`src/rtl/cla_seq_pkg.sv`:
```
// Shared definitions for the wide add/subtract sequencer: FSM encoding,
// default geometry and a slice-index width helper.
package cla_seq_pkg;

  localparam int unsigned WORD_W_DEF    = 32;
  localparam int unsigned NUM_WORDS_DEF = 4;

  typedef logic [1:0] state_t;

  localparam state_t IDLE = 2'd0;
  localparam state_t RUN  = 2'd1;
  localparam state_t DONE = 2'd2;

  // A single-slice build still needs a one-bit index register.
  function automatic int unsigned idx_width(input int unsigned n);
    return (n > 1) ? $clog2(n) : 1;
  endfunction

endpackage

```
`src/rtl/cla_adder_word.sv`:
```
// WORD_W-bit hierarchical carry-lookahead adder built from 4-bit lookahead
// cells: bit cells, then block cells over groups of four, then block carries.
module cla_lcu4 (
  input  logic [3:0] p,
  input  logic [3:0] g,
  input  logic       cin,
  output logic [3:0] c,
  output logic       pg,
  output logic       gg
);
  always_comb begin
    c[0] = cin;
    c[1] = g[0] | (p[0] & cin);
    c[2] = g[1] | (p[1] & g[0]) | (p[1] & p[0] & cin);
    c[3] = g[2] | (p[2] & g[1]) | (p[2] & p[1] & g[0]) | (p[2] & p[1] & p[0] & cin);
    pg   = &p;
    gg   = g[3] | (p[3] & g[2]) | (p[3] & p[2] & g[1]) | (p[3] & p[2] & p[1] & g[0]);
  end
endmodule

module cla_adder_word #(
  parameter int unsigned WORD_W = 32
) (
  input  logic [WORD_W-1:0] a,
  input  logic [WORD_W-1:0] b,
  input  logic              cin,
  output logic [WORD_W-1:0] sum,
  output logic              cout,
  output logic              c_msb
);
  localparam int unsigned NG = WORD_W / 4;
  localparam int unsigned NB = (NG + 3) / 4;

  logic [WORD_W-1:0] p;
  logic [WORD_W-1:0] g;
  logic [WORD_W-1:0] bc;
  logic [NG-1:0]     grp_p;
  logic [NG-1:0]     grp_g;
  logic [NB*4-1:0]   grp_p_pad;
  logic [NB*4-1:0]   grp_g_pad;
  logic [NB*4-1:0]   grp_c;
  logic [NB-1:0]     blk_p;
  logic [NB-1:0]     blk_g;
  logic [NB:0]       blk_c;

  assign p = a ^ b;
  assign g = a & b;

  for (genvar i = 0; i < NG; i++) begin : g_bit
    cla_lcu4 u_cell (
      .p   (p[4*i +: 4]),
      .g   (g[4*i +: 4]),
      .cin (grp_c[i]),
      .c   (bc[4*i +: 4]),
      .pg  (grp_p[i]),
      .gg  (grp_g[i])
    );
  end

  // Unused group slots propagate (p=1, g=0) so the block terms stay exact.
  if (NB * 4 > NG) begin : g_pad
    assign grp_p_pad = {{(NB*4-NG){1'b1}}, grp_p};
    assign grp_g_pad = {{(NB*4-NG){1'b0}}, grp_g};
  end else begin : g_nopad
    assign grp_p_pad = grp_p;
    assign grp_g_pad = grp_g;
  end

  for (genvar j = 0; j < NB; j++) begin : g_blk
    cla_lcu4 u_cell (
      .p   (grp_p_pad[4*j +: 4]),
      .g   (grp_g_pad[4*j +: 4]),
      .cin (blk_c[j]),
      .c   (grp_c[4*j +: 4]),
      .pg  (blk_p[j]),
      .gg  (blk_g[j])
    );
  end

  always_comb begin
    blk_c[0] = cin;
    for (int k = 0; k < NB; k++) begin
      blk_c[k+1] = blk_g[k] | (blk_p[k] & blk_c[k]);
    end
  end

  assign sum   = p ^ bc;
  assign cout  = blk_c[NB];
  assign c_msb = bc[WORD_W-1];

endmodule

```
`src/rtl/cla_wide_add_seq.sv`:
```
// Wide add/subtract sequencer sharing one cla_adder_word across NUM_WORDS
// slices, LSB first. Define CLA_SEQ_OVF_EN to add the registered ovf output.
//
// Handshakes: a transfer happens on a rising edge where valid && ready.
// in_ready is high only in IDLE; out_valid is high only in DONE, and sum/cout
// (and ovf) are stable for as long as out_valid is high.
module cla_wide_add_seq
  import cla_seq_pkg::*;
#(
  parameter int unsigned WORD_W    = WORD_W_DEF,
  parameter int unsigned NUM_WORDS = NUM_WORDS_DEF,
  parameter int unsigned W         = WORD_W * NUM_WORDS
) (
  input  logic         clk,
  input  logic         rst_n,
  input  logic         in_valid,
  output logic         in_ready,
  input  logic [W-1:0] a,
  input  logic [W-1:0] b,
  input  logic         sub,
  output logic         out_valid,
  input  logic         out_ready,
  output logic [W-1:0] sum,
  output logic         cout,
  output logic [1:0]   dbg_state
`ifdef CLA_SEQ_OVF_EN
  ,
  output logic         ovf
`endif
);
  localparam int unsigned        IDX_W    = idx_width(NUM_WORDS);
  localparam logic [IDX_W-1:0]   LAST_IDX = IDX_W'(NUM_WORDS - 1);

  state_t            state_q, state_d;
  logic [W-1:0]      op_a_q, op_a_d;
  logic [W-1:0]      op_b_q, op_b_d;
  logic [W-1:0]      sum_q, sum_d;
  logic              carry_q, carry_d;
  logic              cout_q, cout_d;
  logic [IDX_W-1:0]  idx_q, idx_d;

  logic [WORD_W-1:0] slice_a;
  logic [WORD_W-1:0] slice_b;
  logic [WORD_W-1:0] add_sum;
  logic              add_cout;
  logic              add_c_msb;

  assign slice_a = op_a_q[int'(idx_q)*WORD_W +: WORD_W];
  assign slice_b = op_b_q[int'(idx_q)*WORD_W +: WORD_W];

  cla_adder_word #(.WORD_W(WORD_W)) u_adder (
    .a     (slice_a),
    .b     (slice_b),
    .cin   (carry_q),
    .sum   (add_sum),
    .cout  (add_cout),
    .c_msb (add_c_msb)
  );

  always_ff @(posedge clk or negedge rst_n) begin
    if (!rst_n) state_q <= IDLE;
    else        state_q <= state_d;
  end

  always_comb begin
    state_d = state_q;
    case (state_q)
      IDLE:    if (in_valid)            state_d = RUN;
      RUN:     if (idx_q == LAST_IDX)   state_d = DONE;
      DONE:    if (out_ready)           state_d = IDLE;
      default:                          state_d = IDLE;
    endcase
  end

  always_comb begin
    in_ready  = (state_q == IDLE);
    out_valid = (state_q == DONE);
    dbg_state = state_q;
  end

  // Subtract is A + ~B + 1: invert B once at accept and seed the carry with sub.
  always_comb begin
    op_a_d  = op_a_q;
    op_b_d  = op_b_q;
    sum_d   = sum_q;
    carry_d = carry_q;
    cout_d  = cout_q;
    idx_d   = idx_q;
    case (state_q)
      IDLE: begin
        if (in_valid) begin
          op_a_d  = a;
          op_b_d  = sub ? ~b : b;
          carry_d = sub;
          idx_d   = '0;
        end
      end
      RUN: begin
        sum_d[int'(idx_q)*WORD_W +: WORD_W] = add_sum;
        carry_d = add_cout;
        if (idx_q == LAST_IDX) begin
          cout_d = add_cout;
          idx_d  = '0;
        end else begin
          idx_d  = idx_q + 1'b1;
        end
      end
      default: ;
    endcase
  end

  always_ff @(posedge clk or negedge rst_n) begin
    if (!rst_n) begin
      op_a_q  <= '0;
      op_b_q  <= '0;
      sum_q   <= '0;
      carry_q <= 1'b0;
      cout_q  <= 1'b0;
      idx_q   <= '0;
    end else begin
      op_a_q  <= op_a_d;
      op_b_q  <= op_b_d;
      sum_q   <= sum_d;
      carry_q <= carry_d;
      cout_q  <= cout_d;
      idx_q   <= idx_d;
    end
  end

  assign sum  = sum_q;
  assign cout = cout_q;

`ifdef CLA_SEQ_OVF_EN
  logic ovf_q, ovf_d;

  always_comb begin
    ovf_d = ovf_q;
    if (state_q == RUN && idx_q == LAST_IDX) ovf_d = add_c_msb ^ add_cout;
  end

  always_ff @(posedge clk or negedge rst_n) begin
    if (!rst_n) ovf_q <= 1'b0;
    else        ovf_q <= ovf_d;
  end

  assign ovf = ovf_q;
`else
  logic unused_c_msb;
  assign unused_c_msb = add_c_msb;
`endif

endmodule

```
`config.mk`:
```
export PLATFORM = ihp-sg13g2
export DESIGN_NAME = cla_wide_add_seq
export DESIGN_NICKNAME = d
export VERILOG_FILES = /design/src/rtl/cla_seq_pkg.sv /design/src/rtl/cla_adder_word.sv /design/src/rtl/cla_wide_add_seq.sv
export SDC_FILE = /design/constraint.sdc
export NUM_CORES = 1
export LEC_CHECK = 0
export BUFFER_PORTS_ARGS = -buffer_cell sg13g2_buf_1
export CORE_MARGIN = 20
export CORE_UTILIZATION = 60
export DETAILED_ROUTE_END_ITERATION = 10
export PLACE_DENSITY = 0.95
export SYNTH_ARGS = -nofsm -noshare
export SYNTH_HDL_FRONTEND = slang
export SYNTH_HIERARCHICAL = 1
export SYNTH_SLANG_ARGS = --single-unit
```
`constraint.sdc`:
```
create_clock -name clk -period 4.9 [get_ports clk]
set_clock_uncertainty 0.1 [all_clocks]
set_input_delay 0.49 -clock clk [delete_from_list [all_inputs] [get_ports clk]]
set_output_delay 0.49 -clock clk [all_outputs]
set_load 0.02 [all_outputs]
```
* Word-level counts from Yosys, hierarchy flattened *
Index checks and enable logic that the tools add are counted.

word-level totals
  register bits after elaboration = 390
  output and inout bits = 133

cells by class
  $add $sub $neg = 2
  equal/unequal tests = 6
  shift operators = 4
  muxes and demuxes = 11
  bitwise operators = 238
  reduce and logical (&&, ||, !) cells = 16

operators with widths
  kind                         count
  $shiftx A128 B8 Y32          2
  $and A1 B1 Y1                142
  $bwmux W128                  1
  $mux W128                    1
  $not A128 Y128               1
  $shift A32 B34 Y128 const A  1
  $shiftx A32 B34 Y128         1
  $or A1 B1 Y1                 92
  $xor A32 B32 Y32             2
  $neg A7 Y34                  1
  $and A32 B32 Y32             1
  $reduce_and A16 Y1           2
  $reduce_and A4 Y1            8
  $mux W2                      5
  $pmux W2 S3                  1
  $reduce_and A2 Y1            3
  $eq A2 B2 Y1 const B         2
  $ne A2 B2 Y1 const B         2
  $pmux W2 S2                  1
  $reduce_and A3 Y1            1
  $add A2 B1 Y2 const B        1
  $eq A2 B1 Y1 const B         1
  $logic_not A2 Y1             1
  $ne A2 B1 Y1 const B         1
  3 further kinds              3

* Longest topological paths before layout *
Gate-level depths: netlist (run 1).

  depth after elaboration = 18
  gate-level depth with buffers = 18
  mapped depth without buffers = 15

* Hierarchy *
Netlist (run 1), hierarchy kept.

modules (own cells, without submodules)
  module            instances  cells an instance  area each (sq um)  sequential area each (sq um)
  cla_wide_add_seq  1          1070               32105.7            19105.6
  cla_adder_word    1          98                 1244.7             0.0
  cla_lcu4          10         12                 116.1              0.0

* Least setup slack after synthesis (run 1) *
OpenSTA, ideal clock, no wires.

  path type = register to register
  start = reg idx_q[0]
  end = reg sum_q[26], in the netlist sum[26]
  arrival time = 2165 ps
  required time = 4681 ps
  setup slack = 2516 ps
  cell stages (with the launch flop) = 17
  clock period less this slack = 2384 ps
  path through = dfrbpq_1 > buf_4 > buf_8 > buf_4 > mux4_1 > xor2_1 > and4_1 > and4_1 > a21o_1 > a21oi_2 > inv_2 > a21o_1 > a21oi_2 > inv_2 > a21o_1 > xor2_1 > mux2_1

between the ends
  elaborated cells between the ends (all ways) = 233
  those cells by class = add/sub (1); shift (4); mux (1); bitwise (219); reduce/logical (8)

RTL lines
  what                                     line                                                              source
  start: declaration                       cla_wide_add_seq.sv:40                                            logic [IDX_W-1:0] idx_q, idx_d;
  start signal: assignment                 cla_wide_add_seq.sv:126                                           idx_q <= idx_d;
  $shiftx A128 B8 Y32 *                    cla_wide_add_seq.sv:49                                            assign slice_b = op_b_q[int'(idx_q)*WORD_W +: WORD_W];
  net slice_b[10]                          cla_wide_add_seq.sv:43                                            logic [WORD_W-1:0] slice_b;
  $xor A32 B32 Y32 *                       cla_adder_word.sv:46                                              assign p = a ^ b;
  net u_adder.p[10]                        cla_adder_word.sv:34                                              logic [WORD_W-1:0] p;
  $reduce_and A4 Y1 *                      cla_adder_word.sv:16                                              pg = &p;
  net u_adder.grp_p[2]                     cla_adder_word.sv:37                                              logic [NG-1:0] grp_p;
  $and A1 B1 Y1 *                          cla_adder_word.sv:17                                              gg = g[3] | (p[3] & g[2]) | (p[3] & p[2] & g[1]) | (p[3] & p[2] & p[1] & g[0]);
  $and A1 B1 Y1                            cla_adder_word.sv:17
  [3 not listed]                           -
  net u_adder.blk_c[1]                     cla_adder_word.sv:44                                              logic [NB:0] blk_c;
  $and A1 B1 Y1 *                          cla_adder_word.sv:13                                              c[1] = g[0] | (p[0] & cin);
  $or A1 B1 Y1 *                           cla_adder_word.sv:13
  net u_adder.grp_c[5]                     cla_adder_word.sv:41                                              logic [NB*4-1:0] grp_c;
  $and A1 B1 Y1, on equally long branches  cla_adder_word.sv:13, cla_adder_word.sv:14, cla_adder_word.sv:15
  $or A1 B1 Y1, on equally long branches   cla_adder_word.sv:13, cla_adder_word.sv:14, cla_adder_word.sv:15
  $xor A32 B32 Y32 *                       cla_adder_word.sv:87                                              assign sum = p ^ bc;
  $shiftx A32 B34 Y128 *                   cla_wide_add_seq.sv:99                                            sum_d[int'(idx_q)*WORD_W +: WORD_W] = add_sum;
  $bwmux W128 *                            cla_wide_add_seq.sv:99
  end signal: assignment                   cla_wide_add_seq.sv:123                                           sum_q <= sum_d;
  end: declaration                         cla_wide_add_seq.sv:37                                            logic [W-1:0] sum_q, sum_d;

The timed path passes the listed nets; every way through them passes the cells marked *.
A chain may end at the register's enable or synchronous reset.

* Worst setup path after layout (run 1) *
  start = reg idx_q[0]
  end = reg sum_q[58], in the netlist sum[58]

The elaborated chain is that of the path after synthesis.

==> reports/metrics.cfg, run 1 <==
[job]
max_cap_violations=0

[clock_network]
h-tree-depth=3
cts_setup_buffers=0
cts_hold_buf=0
cts_made_buffers=58
numClockSinks=390
root_buffer=buf_8
path_clk_slew_ps=30
cts_tree=built
clk_latency_ps=340
cts-resized-gates=0
ctsLongestPathBuffers=3

[cells_and_area]
drive_gt1_frac=0.04942
diodes=0
final_nets=2076
fin_util=0.7080
synthToLayoutAreaGrowth_pct=15.16
fin_cells=1821

[drt]
metal2Wirelength_microns=37250
viasPerCell=6.539
num_vias=11910
routedWlPerCell_microns=40.14
maxUsedRoutingLayer=Metal4
metal3WireLength_microns=34020
drtPass1Iterations=5
wl_metal4_microns=1825
ant_nets=0
initialDrtViolationCount=646
wl_microns=73100
drc=0

[placement]
dp_slack_ps=1668
gp_congestion=0.5858
place_inst=1755
dp_hpwl_microns=59660
numPortBuffers=393

[synth]
synth_fp_nets=1549
synth_top_area_frac=0.5536
syn_area_sq_um=34510
yosysTopAreaCell=dfrbpq_1
synth-seq-area-share=0.5536
synth_seq_cells=390
postSynthCellCount=1288
synth_cell_types=26
synth_ff_type=dfrbpq_1
ys_top_cells_by_area=dfrbpq_1 (55%), mux2_1 (20%), xor2_1 (8.1%)
syn_avg_cell_area_sq_um=26.79
ys_warn_count=14

[setup_path]
worstRegToRegCells=15
endpoint_kind=flip-flop
slowest_stage=mux4_1
reg2reg_to=sum[58]
cp-start-kind=flip-flop
crit_start=idx_q[0]
cp_cell_sequence=buf_1 -> buf_1 -> mux4_1 -> xor2_1 -> and4_1 -> and4_1 -> a21o_1 -> a21oi_2 -> inv_2 -> a21o_1 -> a21oi_2 -> inv_2 -> a21o_1 -> xor2_1 -> mux2_1
worstPathRequired_ps=5020
cpMostUsedCell=a21o_1
rrSetupSlack_ps=1680
arrival_ps=3330
crit_fanout=8
reg2reg_from=idx_q[0]
critPathKind=reg -> reg
max_stage_delay_ps=400

[global_route]
grt_pass1_vias=13050
grt_max_degree=9
grt_pass1_wl_microns=104800
grt_usage=0.1180
gr-total-overflow=0
antenna_found_initial=0

[floorplanning]
dieHeight_microns=279.8
row_count=62
io_pins=394
initial_utilization=0.6148
die_area_sq_um=78300
core_area_sq_um=56130
num_tap_cells=0
die_x_microns=279.8

[sta]
fin_crit_sh=0.6566
drv_slew=0
maxSlewHeadroom=0.7901
hold_violations=0
fmax_ghz=0.3108
finalSetupTns_ps=0
period_needed_ps=3217
drv_fanout=0
rsz0062_at_grt=no
setup_slack_ps=1683
tightestPinTransition_ps=526.2
final-setup-viol-count=0

[status]
status=completed

[hold_path]
min_path_cells=1
min_to=sum[22]
min_from=sum[22]
holdCritPathClass=reg -> reg

==> how the worst max path moves through the flow <==
stage	endpoint	slack, ps	cells past startpoint
4_1_cts	sum[58]	1660	15
3_5_place_dp	sum[122]	1670	15
3_3_place_gp	sum[30]	1770	14
5_1_grt	sum[62]	1490	15
6_report	sum[58]	1680	15
2_1_floorplan	sum[26]	2520	16
==> metal layers <==
layer	track usage	vias to the layer above
Metal2	0.2815	5646
Metal3	0.1955	236
Metal4	0.003578	0
Metal1	-	6026
Metal5	0	-
==> sequential cells by signal (all words and copies together) (netlist names) <==
| register | flops |
|---|---|
| dbg_state | 2 |
| sum | 128 |
| op_a_q | 128 |
| cout | 1 |
| idx_q | 2 |
| carry_q | 1 |
| op_b_q | 128 |
==> critical path: cells and delay by family (launching register included) <==
kind / cells / cell delay [ps]
compound gates: 5 / 660
xor+xnor: 2 / 420
buf+inv: 4 / 740
flops: 1 / 200
mux: 2 / 560
simple gates: 2 / 420
==> through the flow <==
| stage | hold slack, ps | cell area [sq um] |
|---|---|---|
| after floorplan | 198.5 | 34510 |
| after global placement | 207.5 | 36980 |
| after detailed placement | 208.0 | 36980 |
| after CTS | 211.4 | 39740 |
| after global routing | 199.5 | 39740 |
| final | 212.6 | 39740 |
==> cell families (layout without fill, tap and decap cells) <==
kind of cell / count (synthesis) / count (layout) / synth area share
AOI/OAI and AO/OA: 76 / 76 / 0.02292
xor gates and xnor gates: 192 / 192 / 0.08075
DFF: 390 / 390 / 0.5536
and+or+nand+nor: 84 / 84 / 0.02266
muxes: 449 / 449 / 0.2731
buffers and inverters: 97 / 630 / 0.04700
==> synth_stat cells, drive strengths merged (5+ instances only) <==
| cell type | count |
|---|---|
| dfrbpq | 390 |
| mux2 | 385 |
| xor2 | 192 |
| buf | 87 |
| mux4 | 64 |
| a21oi | 41 |
| and2 | 34 |
| nand2 | 24 |
| o21ai | 21 |
| a21o | 12 |
| and4 | 10 |
| inv | 10 |
| nor2 | 5 |
| nor2b | 5 |
==> area by class of cell <==
cell class | instances | area [sq um]
repair buffers | 554 | 4023
fillers | 2179 | 16390
multi-input cells | 801 | 13780
inverters | 10 | 72.58
clock buffers | 65 | 2752
flip-flops and latches | 390 | 19110
clock inverters | 1 | 7.258
==> placed cells by master, fill, tap and decap left out, types with 9 or more instances in the layout <==
master / instances
a21oi_2: 10
a21oi_1: 31
mux4_1: 64
buf_16: 56
and4_1: 10
dfrbpq_1: 390
o21ai_1: 21
xor2_1: 192
inv_2: 11
and2_1: 34
nand2_1: 22
buf_8: 9
mux2_1: 385
buf_1: 553
a21o_1: 12
Power of run 1 is left out: the tool's default activity adds up to more than one toggle a clock period on the data nets, which glitch-free logic cannot reach.
==> inputs of run 2 (changes only) <==
ABC_AREA = 1   (was not set)
CORE_UTILIZATION = 51   (was 60)
PLACE_DENSITY = 0.86   (was 0.95)
clock period = 2.7 ns   (was 4.9 ns; I/O delays follow)
==> run 2 against run 1 <==
Compared with the run above: non-clock buffer count up 187; setup slack worse by 1600 ps; register-to-register slack worse by 1600 ps; synthesized cell count increased by 83%; utilization shrank 8.2 points; synthesized area is 5.2% higher; largest cell class unchanged; wire length rose by 31%; sequential share of layout area is 4.1 points lower; clock-buffer cell count unchanged; die area is 20% higher; highest routed layer is now Metal5.
==> reports/metrics.cfg, run 2 <==
[status]
status=completed  ; unchanged

[synth]
yosysTopAreaCell=dfrbpq_1  ; unchanged
postSynthCellCount=2356  ; was 1288
syn_area_sq_um=36300  ; was 34510 sq um
syn_avg_cell_area_sq_um=15.41  ; was 26.79 sq um
synth_seq_cells=390  ; unchanged
ys_top_cells_by_count=nand2_1 (614), o21ai_1 (398), dfrbpq_1 (390)  ; was dfrbpq_1 (390), mux2_1 (385), xor2_1 (192)
synth_top_area_frac=0.5264  ; was 0.5536
synth_fp_nets=2617  ; was 1549
ys_top_cells_by_area=dfrbpq_1 (53%), nand2_1 (12%), o21ai_1 (9.9%)  ; was dfrbpq_1 (55%), mux2_1 (20%), xor2_1 (8.1%)
synth-seq-area-share=0.5264  ; was 0.5536
synth_ff_type=dfrbpq_1  ; unchanged
ys_warn_count=14  ; unchanged
synth_cell_types=19  ; was 26
synth.most_common_cell=nand2_1  ; was dfrbpq_1

[floorplanning]
row_count=69  ; was 62
die_area_sq_um=94110  ; was 78300 sq um
num_tap_cells=0  ; unchanged
dieHeight_microns=306.8  ; was 279.8 microns
initial_utilization=0.5224  ; was 0.6148
io_pins=394  ; unchanged
core_area_sq_um=69480  ; was 56130 sq um
die_x_microns=306.8  ; was 279.8 microns

[setup_path]
worstPathRequired_ps=2820  ; was 5020 ps
reg2reg_to=sum[59]  ; was sum[58]
crit_start=idx_q[1]  ; was idx_q[0]
setup.worst_path.end=sum[59]  ; was sum[58]
reg2reg_from=idx_q[1]  ; was idx_q[0]
endpoint_kind=flip-flop  ; unchanged
worstRegToRegCells=26  ; was 15
rrSetupSlack_ps=120  ; was 1680 ps
cp-start-kind=flip-flop  ; unchanged
critPathKind=reg -> reg  ; unchanged
crit_fanout=8  ; unchanged
arrival_ps=2700  ; was 3330 ps

[cells_and_area]
fin_cells=3022  ; was 1821
final_nets=3277  ; was 2076
drive_gt1_frac=0.07015  ; was 0.04942
fill_cells=3309  ; was 2179
diodes=0  ; unchanged
final_common_cell=buf_1  ; unchanged
layout_common_cells=buf_1 (648), nand2_1 (573), o21ai_1 (398)  ; was buf_1 (553), dfrbpq_1 (390), mux2_1 (385)
synthToLayoutAreaGrowth_pct=19.81  ; was 15.16%
final_cell_area_sq_um=43480  ; was 39740 sq um

[placement]
place_inst=2880  ; was 1755
gp_congestion=0.5827  ; was 0.5858
numPortBuffers=393  ; unchanged
dp_hpwl_microns=74800  ; was 59660 microns
detailed_place.area_sq_um=39430  ; was 36980 sq um
dp_slack_ps=-29.72  ; was 1668 ps

[sta]
setup_slack_ps=119.5  ; was 1683 ps
hold_violations=0  ; unchanged
drv_fanout=0  ; unchanged
rsz0062_at_grt=yes  ; was no
maxSlewHeadroom=0.8432  ; was 0.7901
fin_crit_sh=0.9557  ; was 0.6566
finalSetupTns_ps=0  ; unchanged
final-setup-viol-count=0  ; unchanged
tightestPinTransition_ps=393.2  ; was 526.2 ps
period_needed_ps=2580  ; was 3217 ps
fmax_ghz=0.3875  ; was 0.3108 GHz
drv_slew=0  ; unchanged

[hold_path]
holdCritPathClass=in -> reg  ; was reg -> reg
min_path_cells=3  ; was 1

[clock_network]
numClockSinks=390  ; unchanged
path_clk_slew_ps=30  ; about the same
h-tree-depth=3  ; unchanged
cts_tree=built  ; unchanged
ctsLongestPathBuffers=3  ; unchanged
clk_latency_ps=340  ; about the same
root_buffer=buf_8  ; unchanged
cts_made_buffers=58  ; unchanged

[drt]
routedWlPerCell_microns=31.67  ; was 40.14 microns
num_vias=18750  ; was 11910
wl_microns=95700  ; was 73100 microns
viasPerCell=6.205  ; was 6.539
drc=0  ; unchanged
drtPass1Iterations=5  ; unchanged
initialDrtViolationCount=1520  ; was 646
ant_nets=0  ; unchanged

[global_route]
grt_pass1_vias=18480  ; was 13050
antenna_found_initial=0  ; unchanged
grt_usage=0.1284  ; was 0.1180
grt_max_degree=9  ; unchanged
grt_pass1_wl_microns=139500  ; was 104800 microns
gr-total-overflow=0  ; unchanged

[power_and_ir_drop]
finalPower_mw=29.10
ir_worst_vdd_mv=21.91
power_density_nw_per_um2=669.1
leakage_nw=1959

[job]
max_cap_violations=0  ; unchanged

==> run 2: logic make-up (layout without fill, tap and decap cells) <==
| logic type | count (synthesis) | count (layout) | share of synthesized area |
|---|---|---|---|
| compound gates | 556 | 556 | 0.1446 |
| xor+xnor | 160 | 160 | 0.06399 |
| buf+inv | 478 | 1144 | 0.1018 |
| simple gates | 772 | 772 | 0.1632 |
| flops | 390 | 390 | 0.5264 |
==> run 2: layer usage <==
layer   routed length [microns]  GRT usage
Metal2                    46280     0.3129
Metal5                      214  0.0003642
Metal4                     8793    0.01947
Metal3                    40410     0.1950
==> run 2: worst max-delay path: stages, from the launching register on <==
cell and delay (ps):
dfrbpq_2 210, inv_1 50, nor2_2 40, buf_8 80
buf_8 90, buf_1 100, a21oi_1 130, nand2_2 100
xnor2_1 130, inv_2 70, a21oi_2 90, o21ai_1 150
a21oi_2 60, o21ai_1 90, nand2b_2 120, nand3_1 100
nand2_2 70, buf_2 90, nand3_1 110, nand2_2 80
nand2_2 70, nand2_2 40, inv_1 30, nand3_1 40
nand2_1 80, inv_2 60, o21ai_1 80
==> run 2: layout make-up <==
type | instances | area, sq um | share of cell area
inverters | 337 | 1847 | 0.04248
clock inverters | 1 | 7.258 | 0.0001669
clock buffers | 65 | 2752 | 0.06330
multi-input cells | 1488 | 13690 | 0.3149
flip-flops and latches | 390 | 19110 | 0.4395
repair buffers | 741 | 6076 | 0.1397
==> run 2: worst min path at each step <==
stage                      from           to  slack (ps)
global route              a[25]   op_a_q[25]        -0.7
CTS                       a[59]   op_a_q[59]         0.2
finish                   a[122]  op_a_q[122]          30
floorplan           op_b_q[100]  op_b_q[100]         170
detailed placement     sum[118]     sum[118]         180
global placement        sum[14]      sum[14]         180
==> run 2: what timing repair did <==
action / in CTS / in global routing
hold endpoints to repair: 46 / 5
setup buffers: 1 / 24
hold buffers: 46 / 5
gates resized for setup: 8 / 76
pin swaps: 1 / 23
setup endpoints to repair: 9 / 69
==> run 2: per-stage QoR <==
step	utilization	hold slack, ps
2_1_floorplan	-	165.1
3_5_place_dp	0.5675	179.6
4_1_cts	0.6186	0.1606
3_3_place_gp	0.5675	175.3
6_report	0.6258	28.07
5_1_grt	0.6258	-0.7029
==> run 2: power breakdown <==
part           internal (mW)  switching, mW  total, mW
Combinational           3.65           7.66       11.3
Sequential              11.6           1.19       12.8
Clock                   3.24           1.73       4.97
Total                   18.5           10.6       29.1
(Power assumes the default switching activity.)
==> inputs of run 3 (changes only) <==
CORE_ASPECT_RATIO = 0.8   (was not set)
CORE_UTILIZATION = 61   (was 51)
PLACE_DENSITY = 0.95   (was 0.86)
clock period = 3.17 ns   (was 2.7 ns; I/O delays follow)
==> run 3 against run 2 <==
Compared with the run above: utilization rose by 9.0 points; die area fell by 14%; combinational power fell by 19%; critical path depth fell by 1; register-to-register slack improved by 60 ps; sequential cell count did not move; sequential power fell by 14%; worst hold slack improved by 19 ps; design area fell by 3.5%; largest power group unchanged.
==> reports/metrics.cfg, run 3 (synthesis results as in run 2) <==
[status]
status=completed  ; unchanged

[sta]
fmax_ghz=0.3341  ; was 0.3875 GHz
drv_fanout=0  ; unchanged
fin_crit_sh=0.9441  ; was 0.9557
final-setup-viol-count=0  ; unchanged
tightestPinTransition_ps=383.0  ; was 393.2 ps
drv_slew=0  ; unchanged
maxSlewHeadroom=0.8473  ; was 0.8432
hold_violations=0  ; unchanged
finalSetupTns_ps=0  ; unchanged
period_needed_ps=2993  ; was 2580 ps
rsz0062_at_grt=no  ; was yes

[cells_and_area]
diodes=0  ; unchanged
final_nets=3186  ; was 3277
layout_common_cells=buf_1 (638), nand2_1 (613), o21ai_1 (398)  ; was buf_1 (648), nand2_1 (573), o21ai_1 (398)
fin_util=0.7157  ; was 0.6258
fill_cells=2422  ; was 3309
synthToLayoutAreaGrowth_pct=15.64  ; was 19.81%
drive_gt1_frac=0.04265  ; was 0.07015
final_common_cell=buf_1  ; unchanged

[clock_network]
h-tree-depth=3  ; unchanged
path_clk_slew_ps=30  ; about the same
cts_made_buffers=58  ; unchanged
numClockSinks=390  ; unchanged
root_buffer=buf_8  ; unchanged
cts_tree=built  ; unchanged
ctsLongestPathBuffers=3  ; unchanged
clk_latency_ps=340  ; about the same
cts_hold_buf=0  ; was 46

[setup_path]
worstPathRequired_ps=3280  ; was 2820 ps
cp-start-kind=flip-flop  ; unchanged
crit_fanout=8  ; unchanged
arrival_ps=3100  ; was 2700 ps
critPathKind=reg -> reg  ; unchanged
endpoint_kind=flip-flop  ; unchanged

[global_route]
grt_max_degree=9  ; unchanged
antenna_found_initial=0  ; unchanged
grt_usage=0.1515  ; was 0.1284
grt_pass1_vias=18110  ; was 18480
grt_pass1_wl_microns=141100  ; was 139500 microns
gr-total-overflow=0  ; unchanged

[drt]
drc=0  ; unchanged
initialDrtViolationCount=1500  ; was 1520
ant_nets=0  ; unchanged
wl_microns=96410  ; was 95700 microns
metal3WireLength_microns=41760  ; was 40410 microns
routedWlPerCell_microns=32.89  ; was 31.67 microns
viasPerCell=6.492  ; was 6.205
metal2Wirelength_microns=45410  ; was 46280 microns
wl_metal4_microns=8745  ; was 8793 microns
num_vias=19030  ; was 18750
drtPass1Iterations=5  ; unchanged

[placement]
gp_congestion=0.6121  ; was 0.5827
dp_hpwl_microns=75450  ; was 74800 microns
numPortBuffers=393  ; unchanged

[floorplanning]
die_x_microns=312.7  ; was 306.8 microns
initial_utilization=0.6190  ; was 0.5224
die_area_sq_um=80740  ; was 94110 sq um
core_area_sq_um=58640  ; was 69480 sq um
io_pins=394  ; unchanged
row_count=57  ; was 69
dieHeight_microns=258.2  ; was 306.8 microns
num_tap_cells=0  ; unchanged

[job]
max_cap_violations=0  ; unchanged

[power_and_ir_drop]
power_density_nw_per_um2=581.3  ; was 669.1 nW/um^2
leakage_nw=1375  ; was 1959 nW
ir_worst_vdd_mv=36.00  ; was 21.91 mV

[hold_path]
holdCritPathClass=in -> reg  ; unchanged

run 3: through the flow:
stage                     power (mW)  cells  area [sq um]  setup slack (ps)  hold slack [ps]
after floorplan                16.83   2356         36300             867.2            165.1
after global placement         19.15   2865         39190             391.6            175.0
after detailed placement       19.76   2865         39190             220.5            178.9
after CTS                      24.17   2931         41950             145.7            12.68
after global routing           25.57   2931         41970             2.756            15.14
final                          24.40   2931         41970             177.3            46.98
run 3: path summary, 6_finish.rpt:
path,start,endpoint,slack (ps),cells past startpoint
max in group asynchronous,rst_n,op_a_q[111],1610,5
max,idx_q[0],sum[63],180,25
min,a[63],op_a_q[63],50,3
min reg2reg,sum[58],sum[58],180,2
max reg2reg,idx_q[0],sum[63],180,25
min in group asynchronous,rst_n,op_b_q[117],380,1
run 3: power by group:
| group | switching [mW] | internal (mW) |
|---|---|---|
| Combinational | 6.39 | 2.78 |
| Sequential | 1.10 | 9.90 |
| Clock | 1.47 | 2.76 |
run 3: timing repair:
action,in CTS,in global routing
gates resized for setup,0,5
setup buffers,0,0
endpoints found under the setup margin,0,27
run 3: cell type report:
cell class              instances  area (sq um)  area share
multi-input cells            1488         13510      0.3219
clock buffers                  65          2752     0.06558
clock inverters                 1         7.258   0.0001729
inverters                     337          1834     0.04371
repair buffers                650          4759      0.1134
flip-flops and latches        390         19110      0.4552
run 3: critical path: stages, from the launching register on:
cell and delay [ps]:
dfrbpq_1 240, nor2_1 100, buf_1 170, buf_1 180
a22oi_1 160, nand2_1 180, xnor2_1 160, inv_1 70
nand2_1 80, nor2_1 140, a21oi_2 110, o21ai_1 110
nand2b_2 150, nand3_1 130, nand2_2 110, nand2_2 60
nand2_2 50, nand3_1 100, nand2_2 70, nand2_2 50
nand2_2 40, inv_1 30, nand3_1 40, nand2_1 60
inv_1 80, o21ai_1 90
run 3: routing by layer:
metal	up-vias	global-route usage	share of wire
Metal1	8863	-	-
Metal5	-	0.001393	0.0052
Metal4	43	0.01733	0.091
Metal2	8918	0.3710	0.47
Metal3	1205	0.2336	0.43
